--- src/rtl/hazard_unit_if.sv ---
// -----------------------------------------------------------------------------
// hazard_unit_if
//
// Purpose: groups the decode-stage request and the hazard answer that passes
// between the pipeline's decode logic and the hazard unit.
//
// Parameters:
//   SEL_W        forward-select width; must match the hazard unit's SEL_W.
//
// Signals:
//   Instr        decode-stage MIPS instruction (32'hffffffff is a bubble)
//   Instr_valid  Instr is a real instruction; 0 means treat it as a bubble
//   Flush        decode-stage instruction is being killed (taken branch)
//   Fwd_a        source for rs: 0 = register file, k = result at distance k
//   Fwd_b        source for rt, same encoding as Fwd_a
//   Stall        hold PC and decode, inject a bubble into E
//
// Modports:
//   master       decode side: drives the instruction, receives the answer
//   slave        hazard unit: receives the instruction, drives the answer
// -----------------------------------------------------------------------------
interface hazard_unit_if #(
  parameter int SEL_W = 3
);

  logic [31:0]      Instr;
  logic             Instr_valid;
  logic             Flush;
  logic [SEL_W-1:0] Fwd_a;
  logic [SEL_W-1:0] Fwd_b;
  logic             Stall;

  modport master (
    output Instr,
    output Instr_valid,
    output Flush,
    input  Fwd_a,
    input  Fwd_b,
    input  Stall
  );

  modport slave (
    input  Instr,
    input  Instr_valid,
    input  Flush,
    output Fwd_a,
    output Fwd_b,
    output Stall
  );

endinterface

--- src/rtl/hazard_unit.sv ---
// -----------------------------------------------------------------------------
// hazard_unit
//
// Purpose: data-hazard detection for a classic in-order MIPS pipeline. A
// DEPTH-entry shadow shift register mirrors what each stage after decode will
// write (entry 1 = E, 2 = M, 3 = W, ...). The decode-stage instruction is
// compared against it to pick forwarding sources for rs/rt and to detect the
// one load-use case that forwarding cannot cover, which raises Stall.
//
// Parameters:
//   DEPTH        producer stages tracked after decode (2..7)
//   REG_W        register address width
//   SEL_W        forward-select width, 2**SEL_W > DEPTH
//
// Ports:
//   Clk          clock, rising edge
//   Rst_n        asynchronous active-low reset
//   bus          hazard_unit_if.slave: Instr, Instr_valid, Flush in;
//                Fwd_a, Fwd_b, Stall out (combinational, zero latency)
//   Stall_cnt    (only with HAZARD_STATS_EN) saturating count of stall cycles
//
// Build option:
//   HAZARD_STATS_EN  when defined, adds the Stall_cnt output and its counter.
//                    When undefined the port and counter do not exist.
// -----------------------------------------------------------------------------
module hazard_unit #(
  parameter int DEPTH = 3,
  parameter int REG_W = 5,
  parameter int SEL_W = 3
) (
  input  logic        Clk,
  input  logic        Rst_n,
  hazard_unit_if.slave bus
`ifdef HAZARD_STATS_EN
  ,
  output logic [15:0] Stall_cnt
`endif
);

  // MIPS primary opcodes the unit understands.
  localparam logic [5:0] OP_RTYPE = 6'h00;
  localparam logic [5:0] OP_BEQ   = 6'h04;
  localparam logic [5:0] OP_ADDI  = 6'h08;
  localparam logic [5:0] OP_ORI   = 6'h0d;
  localparam logic [5:0] OP_LW    = 6'h23;
  localparam logic [5:0] OP_SW    = 6'h2b;

  localparam logic [31:0] BUBBLE_WORD = 32'hffff_ffff;

  // One shadow entry: what the instruction in that stage will write back.
  typedef struct packed {
    logic             wr_en;
    logic [REG_W-1:0] dest;
    logic             is_load;
  } entry_t;

  // Entry k is the instruction k stages past decode.
  entry_t [DEPTH:1] shadow;

  // ---------------------------------------------------------------------------
  // Decode of the decode-stage instruction
  // ---------------------------------------------------------------------------
  logic [5:0]       opcode;
  logic [REG_W-1:0] rs;
  logic [REG_W-1:0] rt;
  logic [REG_W-1:0] rd;
  logic             is_bubble;
  logic             reads_rs;
  logic             reads_rt;
  entry_t           dec;

  assign opcode    = bus.Instr[31:26];
  assign rs        = REG_W'(bus.Instr[25:21]);
  assign rt        = REG_W'(bus.Instr[20:16]);
  assign rd        = REG_W'(bus.Instr[15:11]);
  assign is_bubble = !bus.Instr_valid || (bus.Instr == BUBBLE_WORD);

  // shamt/funct/low immediate bits never influence hazards.
  logic unused_low_bits;
  assign unused_low_bits = ^bus.Instr[10:0];

  always_comb begin
    // NOTE: every output of a combinational block gets a default before any
    // branch; a path that leaves one unassigned would infer a latch.
    reads_rs = 1'b0;
    reads_rt = 1'b0;
    dec      = '0;
    if (!is_bubble) begin
      case (opcode)
        OP_RTYPE: begin
          reads_rs  = 1'b1;
          reads_rt  = 1'b1;
          dec.wr_en = 1'b1;
          dec.dest  = rd;
        end
        OP_LW: begin
          reads_rs    = 1'b1;
          dec.wr_en   = 1'b1;
          dec.dest    = rt;
          dec.is_load = 1'b1;
        end
        OP_SW, OP_BEQ: begin
          reads_rs = 1'b1;
          reads_rt = 1'b1;
        end
        OP_ADDI, OP_ORI: begin
          reads_rs  = 1'b1;
          dec.wr_en = 1'b1;
          dec.dest  = rt;
        end
        default: ;  // unknown opcode: no reads, no writes
      endcase
    end
  end

  // ---------------------------------------------------------------------------
  // Hazard resolution (combinational from shadow + Instr)
  // ---------------------------------------------------------------------------
  logic             load_use;
  logic             stall;
  logic [SEL_W-1:0] fwd_a;
  logic [SEL_W-1:0] fwd_b;

  always_comb begin
    // A load one stage ahead has no result yet; only a stall can cover it.
    // Register 0 is hard-wired and never creates a dependency.
    load_use = shadow[1].is_load && shadow[1].wr_en && (shadow[1].dest != '0) &&
               ((reads_rs && (shadow[1].dest == rs)) ||
                (reads_rt && (shadow[1].dest == rt)));
    // A flushed instruction never executes, so it must not stall the pipe.
    stall = load_use && !bus.Flush;

    // Scan farthest to nearest so the nearest writer overwrites older ones.
    fwd_a = '0;
    fwd_b = '0;
    for (int k = DEPTH; k >= 1; k--) begin
      if (reads_rs && shadow[k].wr_en && (shadow[k].dest != '0) &&
          (shadow[k].dest == rs)) begin
        fwd_a = SEL_W'(k);
      end
      if (reads_rt && shadow[k].wr_en && (shadow[k].dest != '0) &&
          (shadow[k].dest == rt)) begin
        fwd_b = SEL_W'(k);
      end
    end

    // The instruction is replayed next cycle; selects are meaningless now.
    if (stall) begin
      fwd_a = '0;
      fwd_b = '0;
    end
  end

  assign bus.Fwd_a = fwd_a;
  assign bus.Fwd_b = fwd_b;
  assign bus.Stall = stall;

  // ---------------------------------------------------------------------------
  // Shadow shift register
  // ---------------------------------------------------------------------------
  entry_t entry1_next;

  // A stalled or flushed decode slot enters E as a bubble. Bubbles and invalid
  // slots already decode to all-zero.
  assign entry1_next = (stall || bus.Flush) ? '0 : dec;

  always_ff @(posedge Clk or negedge Rst_n) begin
    if (!Rst_n) begin
      // NOTE: the shadow register is real pipeline state rather than a data
      // buffer; stale entries after reset would raise false hazards, so every
      // entry is cleared.
      shadow <= '0;
    end else begin
      // NOTE: non-blocking assignment so every entry shifts from its value
      // before the edge, independent of statement order.
      shadow <= {shadow[DEPTH-1:1], entry1_next};
    end
  end

`ifdef HAZARD_STATS_EN
  // ---------------------------------------------------------------------------
  // Stall statistics: saturating count of stall cycles
  // ---------------------------------------------------------------------------
  always_ff @(posedge Clk or negedge Rst_n) begin
    if (!Rst_n) begin
      Stall_cnt <= '0;
    end else if (stall && (Stall_cnt != 16'hffff)) begin
      Stall_cnt <= Stall_cnt + 16'd1;
    end
  end
`endif

endmodule
--- src/flat_wrapper.sv ---
// flat-port wrapper written by rule: the top's interface ports become plain ports
module hazard_unit_flat 
#(
  parameter int DEPTH = 3,
  parameter int REG_W = 5,
  parameter int SEL_W = 3
)
  (Clk, Rst_n, bus_Instr, bus_Instr_valid, bus_Flush, bus_Fwd_a, bus_Fwd_b, bus_Stall);
  hazard_unit_if #(.SEL_W(SEL_W)) bus_i ();
  input  logic Clk;
  input  logic Rst_n;
  input wire logic [$bits(bus_i.Instr)-1:0] bus_Instr;
  input wire logic [$bits(bus_i.Instr_valid)-1:0] bus_Instr_valid;
  input wire logic [$bits(bus_i.Flush)-1:0] bus_Flush;
  output wire logic [$bits(bus_i.Fwd_a)-1:0] bus_Fwd_a;
  output wire logic [$bits(bus_i.Fwd_b)-1:0] bus_Fwd_b;
  output wire logic [$bits(bus_i.Stall)-1:0] bus_Stall;
  assign bus_i.Instr = bus_Instr;
  assign bus_i.Instr_valid = bus_Instr_valid;
  assign bus_i.Flush = bus_Flush;
  assign bus_Fwd_a = bus_i.Fwd_a;
  assign bus_Fwd_b = bus_i.Fwd_b;
  assign bus_Stall = bus_i.Stall;
  hazard_unit #(.DEPTH(DEPTH), .REG_W(REG_W), .SEL_W(SEL_W)) u_core (.Clk(Clk), .Rst_n(Rst_n), .bus(bus_i));
endmodule
--- config.mk ---
export PLATFORM = asap7
export DESIGN_NAME = hazard_unit_flat
export DESIGN_NICKNAME = d
export VERILOG_FILES = /design/src/rtl/hazard_unit_if.sv /design/src/rtl/hazard_unit.sv /design/src/flat_wrapper.sv
export SDC_FILE = /design/constraint.sdc
export NUM_CORES = 1
export LEC_CHECK = 0
export BUFFER_PORTS_ARGS = -buffer_cell BUFx2_ASAP7_75t_R
export CORE_ASPECT_RATIO = 0.8
export CORE_MARGIN = 1
export CORE_UTILIZATION = 49
export CORNER = BC
export CTS_CLUSTER_DIAMETER = 15
export DETAILED_ROUTE_END_ITERATION = 6
export GPL_TIMING_DRIVEN = 0
export PLACE_DENSITY = 0.78
export SLEW_MARGIN = 15
export SYNTH_ARGS = -nofsm -noshare
export SYNTH_HDL_FRONTEND = slang
export SYNTH_SLANG_ARGS = --single-unit
--- constraint.sdc ---
# times in ps, capacitances in fF
create_clock -name Clk -period 255 [get_ports Clk]
set_input_delay 63.75 -clock Clk [delete_from_list [all_inputs] [get_ports Clk]]
set_output_delay 63.75 -clock Clk [all_outputs]
set_load 2 [all_outputs]
==> results of run 1 <==
power by group:
part           total [uW]  switching (uW)  internal, uW  leakage [uW]
clock network        58.3            39.6          18.7      0.000196
logic                65.7            31.6          34.1        0.0160
registers            63.0            1.03          61.9       0.00189
total                 187            72.3           115        0.0181
logic make-up after synthesis:
logic type	Yosys count
xor gates and xnor gates	31
buffers and inverters	40
AOI/OAI and AO/OA	28
other	2
DFF	19
and+or+nand+nor	50
worst max path at each step:
stage	to	slack [ps]	depth (start not counted)
3_5_place_dp	bus_Fwd_b[0]	-44	8
6_report	bus_Fwd_b[0]	-45	6
4_1_cts	bus_Fwd_b[0]	-43	6
5_1_grt	bus_Fwd_b[0]	-48	6
2_1_floorplan	bus_Fwd_b[0]	-5	6
3_3_place_gp	bus_Fwd_b[0]	-43	8
layout make-up:
type	instances	area, um2	share of cell area, %
sequential	19	7.203	23.51
clock buffer	3	0.2187	0.7139
inverter	35	1.531	4.998
multi-input combinational	109	14.54	47.45
tap	44	1.283	4.188
timing repair buffer	56	4.549	14.85
tie	21	0.9185	2.999
clock inverter	1	0.08748	0.2856
buffer	4	0.3062	0.9995
cell usage after synthesis, types with 3 or more instances:
cell	count
INVx1	35
XOR2x2	20
DFFASRHQNx1	19
AND3x1	10
XNOR2x2	10
AND4x1	8
OA211x2	7
AND5x1	6
NOR2x1	6
OA33x2	6
OR4x1	4
AO32x1	3
BUFx2	3
OR2x2	3
OR3x1	3
stage by stage:
stage	std cells	hold slack [ps]	total power [uW]
after floorplan	189	35.40	103.6
after global placement	273	38.34	128.2
after detailed placement	273	38.76	128.6
after CTS	289	32.83	186.0
after global routing	292	32.64	192.3
final	292	31.71	187.0
worst register-to-register path, stage delays in order, from the launching register on:
cell         delay (ps)
DFFASRHQNx1          57
XOR2x2               30
AND4x1               27
NAND3x1               9
OA31x2               24
BUFx6f               16
OA211x2              26
per-layer routing:
layer | vias to the layer above | GRT usage, % | part of all wire, %
M1 | 735 | - | -
M2 | 1001 | 18.26 | 36
M5 | 0 | 4.106 | 7.1
M4 | 36 | 2.555 | 12
M6 | 0 | 0 | 0
M3 | 176 | 15.27 | 45
M7 | - | 0 | 0
what timing repair did:
item | in CTS | in global routing
setup buffers | 13 | 3
gates cloned | 0 | 0
pin swaps | 21 | 1
setup endpoints to repair | 5 | 5
resized for setup | 13 | 1
==> impl_metrics.yaml, run 1 <==
clock_network:
  clock_latency_ps: 35
  clock_path_buffers: 2
  numCtsBuffers: 3
  root_buffer: "BUFx2"
  htree_levels: 1
  clkSinkCount: 19
  cts_tree: "done"
  cts_hold_buffers: 0
  path_clk_slew_ps: 27
power_and_ir_drop:
  irDropWorstVdd_mv: 2.102
  power_density_nw_per_um2: 6106
  p_leak_uw: 0.01811
synthesis:
  synth_top_cell_area_share_pct: 30.95
  synth_cells: 170
  synth_compound_gate_area_share_pct: 16.79
  syn_area_um2: 23.27
  async_flop_share_pct: 100.0
  synth-seq-cells: 19
  synthXorXnorAreaFrac_pct: 21.43
  yosys_warnings: 1
  synth_largest_area_cell: "DFFASRHQNx1"
  ys_types: 36
  synth_area_per_cell_um2: 0.1369
  synthAdderAreaFrac_pct: 0
  synth_comb_area_leader: "simple AND/OR/NAND/NOR gates"
  synth_ff_type: "DFFASRHQNx1"
  ys_seq_area_share_pct: 30.95
  synthTopCellsByArea: "DFFASRHQNx1, XOR2x2, XNOR2x2"
  yosys.area_share.simple_pct: 21.93
timing:
  fin_crit_ps: 299.6
  finClkSkew_ps: 2.939
  fmax_mhz: 3338
  hold_viol_final: 0
  fin_crit_sh_pct: 117.5
  tns_ps: -176.0
  rsz0062_at_grt: "yes"
  slew_headroom_pct: 80.63
  slew_viol_final: 0
  setup_viol: 5
  tightestPinTransition_ps: 62.00
  fin_ws_ps: -44.56
place:
  gp_congestion: 0.5811
  place_ws_ps: -43.87
  io_buffers: 40
  placed_area_um2: 28.47
  dp.final_hpwl_um: 412.4
drt:
  via_count: 1948
  dr.pass1.iters: 4
  drc: 0
  wl_m3_um: 237
  wire_per_inst_um: 1.822
  wl_m2_um: 191
  wirelength_um: 532
  via_per_inst: 6.671
  ant_nets: 0
  drt_iter0_drc: 56
  wl_m4_um: 64
setup_path:
  critPathMaxStageDelay_ps: 53
  critPathArrivalTime_ps: 236
  worst-path-buf-inv: 1
  critPathMaxFanout: 3
  startpoint_type: "flop"
  r2r_start: "u_core.shadow[5]"
  setup.worst_path.start: "u_core.shadow[12]"
  critPathCaptureType: "output port"
  reg2reg_slack_ps: 66
  slowest_stage: "DFFASRHQNx1"
  cp_top_family: "simple AND/OR/NAND/NOR gates"
  crit_chain: "XNOR2x2 > OR4x1 > OR4x1 > AO32x1 > AO32x1 > BUFx3"
  rr_worst_depth: 6
  cp.required_ps: 191
  path_class: "flop to output port"
  r2r-end: "u_core.shadow[1]"
die:
  io_pins: 43
  rows: 22
  die_h_um: 8.163
  initial_core_util_pct: 51.09
  core_um2: 45.55
  die_area_um2: 79.21
  die_w_um: 9.704
final_layout:
  largest_registers: "u_core.shadow (19)"
  finish.utilization_pct: 67.25
  syn_to_final_growth_pct: 31.64
  largest_reg_flops: 19
  regMostFlops: "u_core.shadow"
  num_antenna_cells: 0
  final_common_cell: "BUFx2"
  fillers: 266
  drive_gt1_share_pct: 49.19
  fin_nets: 285
  final_cell_area_um2: 30.63
  layout_common_cells: "BUFx2, INVx1, BUFx3, XOR2x2"
global_route:
  grt_max_degree: 20
  first_global_vias: 1808
  grt_first_pass_wirelength_um: 826
  grtUsageTotal_pct: 8.180
  grt_remaining_overflow: 0
job:
  cap_violations: 0
status:
  outcome: "complete, but fails checks"
  violations: "setup timing"
hold_path:
  hold_path_class: "primary input to asynchronous set/reset pin"
(Power assumes the default switching activity.)
==> run 2, diff against run 1 <==
--- a/config.mk
+++ b/config.mk
@@ -8,12 +8,11 @@
 export BUFFER_PORTS_ARGS = -buffer_cell BUFx2_ASAP7_75t_R
 export CORE_ASPECT_RATIO = 0.8
 export CORE_MARGIN = 1
-export CORE_UTILIZATION = 49
+export CORE_UTILIZATION = 35
 export CORNER = BC
 export CTS_CLUSTER_DIAMETER = 15
 export DETAILED_ROUTE_END_ITERATION = 6
 export GPL_TIMING_DRIVEN = 0
-export PLACE_DENSITY = 0.78
 export SLEW_MARGIN = 15
 export SYNTH_ARGS = -nofsm -noshare
 export SYNTH_HDL_FRONTEND = slang
==> constraint.sdc (replaced) <==
# times in ps, capacitances in fF
create_clock -name Clk -period 280 [get_ports Clk]
set_input_delay 70 -clock Clk [delete_from_list [all_inputs] [get_ports Clk]]
set_output_delay 70 -clock Clk [all_outputs]
set_load 2 [all_outputs]
==> run 2 against run 1 <==
Against the previous run:
- the flow still finishes with violations (setup timing)
- global-route usage fell by 1.7 points
- utilization fell by 19 points
- routed wire length rose by 1.5%
- cell count rose by 1.0%
- critical path depth did not move
- hold slack improved by 6.9 ps
- non-clock buffer count fell by 5
- final area did not move
- critical endpoint unchanged
- highest routed layer unchanged
- clock skew fell by 0.32 ps
- via count fell by 2.3%
==> impl_metrics.yaml, run 2 (synthesis gave the netlist of run 1 again) <==
setup_path:
  startpoint_type: "flop"
  r2r-end: "u_core.shadow[0]"
  r2r_start: "u_core.shadow[2]"
  path_class: "flop to output port"
  cp.required_ps: 210
  critPathCaptureType: "output port"
  critPathMaxFanout: 4
  reg2reg_slack_ps: 89
  rr_worst_depth: 6
  critPathArrivalTime_ps: 236
global_route:
  grt_max_degree: 20
  grt_remaining_overflow: 0
  grtUsageTotal_pct: 6.491
  grt_first_pass_wirelength_um: 856
  first_global_vias: 1869
timing:
  holdWs_ps: 38.60
  fin_ws_ps: -25.51
  finClkSkew_ps: 2.622
  fin_crit_ps: 305.5
  tightestPinTransition_ps: 63.54
  fmax_mhz: 3273
  hold_viol_final: 0
  slew_headroom_pct: 80.14
  slew_viol_final: 0
  fin_crit_sh_pct: 109.1
  tns_ps: -82.27
  rsz0062_at_grt: "yes"
  setup_viol: 5
final_layout:
  final_common_cell: "INVx1"
  finish.utilization_pct: 48.10
  regMostFlops: "u_core.shadow"
  fillers: 358
  largest_registers: "u_core.shadow (19)"
  syn_to_final_growth_pct: 31.64
  drive_gt1_share_pct: 47.33
  fin_nets: 280
  largest_reg_flops: 19
  layout_common_cells: "INVx1, BUFx2, BUFx3, XOR2x2"
  num_antenna_cells: 0
die:
  die_w_um: 11.12
  core_um2: 63.69
  die_h_um: 9.293
  initial_core_util_pct: 36.54
  die_area_um2: 103.3
  io_pins: 43
  rows: 26
clock_network:
  numCtsBuffers: 3
  clkSinkCount: 19
  cts_tree: "done"
  clock_path_buffers: 2
  htree_levels: 1
  path_clk_slew_ps: 25
  root_buffer: "BUFx2"
  clock_latency_ps: 34
hold_path:
  min_path_cells: 1
  hold_end: "u_core.shadow[20]"
  hold_start: "u_core.shadow[13]"
  hold_path_class: "flop to flop"
place:
  gp_congestion: 0.5199
  io_buffers: 40
  dp.final_hpwl_um: 435
  place_ws_ps: -31.84
power_and_ir_drop:
  power_density_nw_per_um2: 6204
  irDropWorstVdd_mv: 2.673
  finalPower_uw: 190.1
  p_leak_uw: 0.01757
drt:
  drt_iter0_drc: 56
  dr.pass1.iters: 4
  wirelength_um: 540
  drc: 0
  via_per_inst: 6.454
  ant_nets: 0
  via_count: 1904
  wire_per_inst_um: 1.831
status:
  outcome: "complete, but fails checks"
  violations: "setup timing"
job:
  cap_violations: 0
## run 2: cell types whose count changed in the layout (fill, tap and decap cells not counted), sizes merged
cell / before / now
BUF: 63 / 59
INV: 36 / 35
## run 2: layout make-up
class | instances | area, um2 | area share (%)
Buffer | 4 | 0.3062 | 0.9995
Clock buffer | 4 | 0.4520 | 1.475
Inverter | 35 | 1.531 | 4.998
Multi-Input combinational cell | 109 | 14.35 | 46.83
Sequential cell | 19 | 7.203 | 23.51
Tap cell | 52 | 1.516 | 4.950
Tie cell | 21 | 0.9185 | 2.999
Timing Repair Buffer | 51 | 4.359 | 14.23
## run 2: where the power goes
part | total [uW] | switching (uW) | internal [uW]
Combinational | 61.1 | 28.5 | 32.6
Sequential | 57.4 | 0.991 | 56.4
Clock | 71.6 | 32.9 | 38.6
## run 2: routing by layer
metal  track usage [%]  wire [um]  vias to the layer above
M1                   -          -                      726
M2               14.53        190                     1020
M3               12.54        254                      121
M4               1.558         53                       37
M5               3.004         41                        0
M6                   0          0                        0
M7                   0          0                        -
## run 2: what timing repair did
action,4_1_cts,5_1_grt
setup buffers,11,0
setup endpoints to repair,5,5
pin swaps,19,0
hold buffers,0,0
resized for setup,21,1
## run 2: how the worst max path moves through the flow
stage / start / to / slack, ps
2_1_floorplan: bus_Instr[9] / bus_Fwd_b[0] / 7
3_3_place_gp: bus_Instr[26] / bus_Fwd_a[0] / -32
3_5_place_dp: bus_Instr[26] / bus_Fwd_a[0] / -32
4_1_cts: u_core.shadow[12] / bus_Fwd_b[0] / -26
5_1_grt: u_core.shadow[12] / bus_Fwd_b[0] / -34
6_report: u_core.shadow[12] / bus_Fwd_b[0] / -26
## run 2: critical path, stage by stage (launching register included)
cell and delay (ps):
DFFASRHQNx1 55, XNOR2x2 28, OR4x1 26, OR4x1 32, AO32x1 24, AO32x1 22, BUFx3 14
## run 2: stage by stage
| stage | area [um2] | cells |
|---|---|---|
| finish | 30.63 | 295 |
| global route | 30.63 | 295 |
| CTS | 30.62 | 295 |
| detailed placement | 28.53 | 281 |
| global placement | 28.53 | 281 |
| floorplan | 24.10 | 189 |
==> run 3, diff against run 2 <==
--- a/config.mk
+++ b/config.mk
@@ -13,6 +13,7 @@
 export CTS_CLUSTER_DIAMETER = 15
 export DETAILED_ROUTE_END_ITERATION = 6
 export GPL_TIMING_DRIVEN = 0
+export REMOVE_ABC_BUFFERS = 1
 export SLEW_MARGIN = 15
 export SYNTH_ARGS = -nofsm -noshare
 export SYNTH_HDL_FRONTEND = slang
==> run 3 against run 2 <==
Against the previous run:
- the flow still finishes with violations (setup timing)
- critical path depth is the same
- routed wire length shrank 1.3%
- count of clock-buffer cells in the layout shrank 1
- clock power shrank 27%
- combinational power shrank 1%
- die area is the same
- critical endpoint unchanged
- largest cell class unchanged
==> impl_metrics.yaml, run 3 (synthesis gave the netlist of run 1 again) <==
power_and_ir_drop:
  power_switching_uw: 64.48
  power.share.switching_pct: 38.01
  p_seq_share_pct: 33.8
  p_int_uw: 105.2
  irDropWorstVdd_mv: 2.001
  power_density_nw_per_um2: 5632
  p_clk_share_pct: 30.7
  combPwrFrac_pct: 35.5
  p_leak_uw: 0.01704
setup_path:
  critPathArrivalTime_ps: 235
  critPathMaxFanout: 4
  cp.required_ps: 210
  critPathCaptureType: "output port"
  critPathMaxStageDelay_ps: 54
  crit_chain: "XNOR2x2 > OR4x1 > OR4x1 > AO32x1 > AO32x1 > BUFx3"
  startpoint_type: "flop"
  worst-path-buf-inv: 1
  slowest_stage: "DFFASRHQNx1"
  path_class: "flop to output port"
  cp_top_family: "simple AND/OR/NAND/NOR gates"
die:
  rows: 26
  die_h_um: 9.293
  io_pins: 43
  die_w_um: 11.12
  die_area_um2: 103.3
  core_um2: 63.69
  initial_core_util_pct: 36.54
global_route:
  grt_remaining_overflow: 0
  grtUsageTotal_pct: 6.291
  grt_max_degree: 20
  first_global_vias: 1738
  grt_first_pass_wirelength_um: 825
timing:
  rsz0062_at_grt: "yes"
  slew_viol_final: 0
  setup_viol: 5
  hold_viol_final: 0
  fmax_mhz: 3276
  finClkSkew_ps: 2.662
  fin_ws_ps: -25.26
  slew_headroom_pct: 79.88
  tightestPinTransition_ps: 64.39
  fin_crit_ps: 305.3
  fin_crit_sh_pct: 109.0
final_layout:
  fin_cells: 290
  syn_to_final_growth_pct: 29.45
  layout_common_cells: "INVx1, BUFx2, XOR2x2, BUFx3"
  num_antenna_cells: 0
  fin_nets: 275
  final_cell_area_um2: 30.12
  largest_registers: "u_core.shadow (19)"
  drive_gt1_share_pct: 46.22
  final_common_cell: "INVx1"
  finish.utilization_pct: 47.30
  regMostFlops: "u_core.shadow"
  largest_reg_flops: 19
clock_network:
  clock_latency_ps: 35
  clkSinkCount: 19
  root_buffer: "BUFx2"
  htree_levels: 1
  path_clk_slew_ps: 27
  cts_tree: "done"
  numCtsBuffers: 3
  clock_path_buffers: 2
place:
  gp_congestion: 0.5664
  io_buffers: 40
  place_ws_ps: -31.29
  place_inst: 276
  dp.final_hpwl_um: 430.9
  placed_area_um2: 28.08
drt:
  dr.pass1.iters: 3
  wire_per_inst_um: 1.838
  wirelength_um: 533
  wl_m2_um: 222
  wl_m4_um: 48
  drt_iter0_drc: 44
  via_per_inst: 6.621
  wl_m3_um: 224
  drc: 0
  via_count: 1920
  ant_nets: 0
status:
  outcome: "complete, but fails checks"
  violations: "setup timing"
hold_path:
  hold_path_class: "flop to flop"
job:
  cap_violations: 0
==> run 3: power groups by stage <==
stage | sequential, uW | combinational [uW] | clock [uW]
detailed placement | 59.3 | 55.7 | 0
floorplan | 59.2 | 32.7 | 0
global route | 57.4 | 62.6 | 56.1
global placement | 59.3 | 55.7 | 0
finish | 57.4 | 60.2 | 52.1
CTS | 57.4 | 59.9 | 53.4
==> run 3: worst paths after layout <==
kind                                   startpoint                end  slack [ps]  depth (start not counted)
max in group asynchronous                   Rst_n  u_core.shadow[20]         226                          1
worst max register to register   u_core.shadow[5]   u_core.shadow[0]          91                          6
min in group asynchronous                   Rst_n   u_core.shadow[2]          37                          1
worst max-delay path            u_core.shadow[12]       bus_Fwd_b[0]         -25                          6
worst min-delay path            u_core.shadow[13]  u_core.shadow[20]          36                          1
worst min register to register  u_core.shadow[13]  u_core.shadow[20]          36                          1
==> run 3: area by class of cell <==
class                           count  area (um2)
Clock buffer                        3      0.2187
Clock inverter                      1     0.08748
Fill cell                         349       33.56
Inverter                           35       1.531
Multi-Input combinational cell    109       14.35
Sequential cell                    19       7.203
Tap cell                           52       1.516
Tie cell                           21      0.9185
Timing Repair Buffer               50       4.301
==> run 3: metal layers <==
layer  GRT usage (%)  part of all wire [%]  vias to the layer above
M5             2.639                   6.9                        0
M4             1.674                   9.0                       32
M2             15.85                    42                     1043
M7                 0                     0                        -
M1                 -                     -                      715
M6                 0                     0                        0
M3             10.74                    42                      130
==> run 3: repair_timing <==
item	CTS	global route
hold buffers	0	0
cloned	0	0
setup endpoints to repair	5	5
setup buffers	10	0
pin swaps	18	0
resized for setup	25	0
==> run 3: metrics by stage <==
step,setup TNS [ps],power (uW),hold slack [ps]
5_1_grt,-111.0,176.1,36.93
2_1_floorplan,0,91.91,35.40
3_5_place_dp,-103.9,115.1,39.66
4_1_cts,-75.45,170.7,36.76
6_report,-76.93,169.7,36.35
3_3_place_gp,-105.1,115.0,39.62
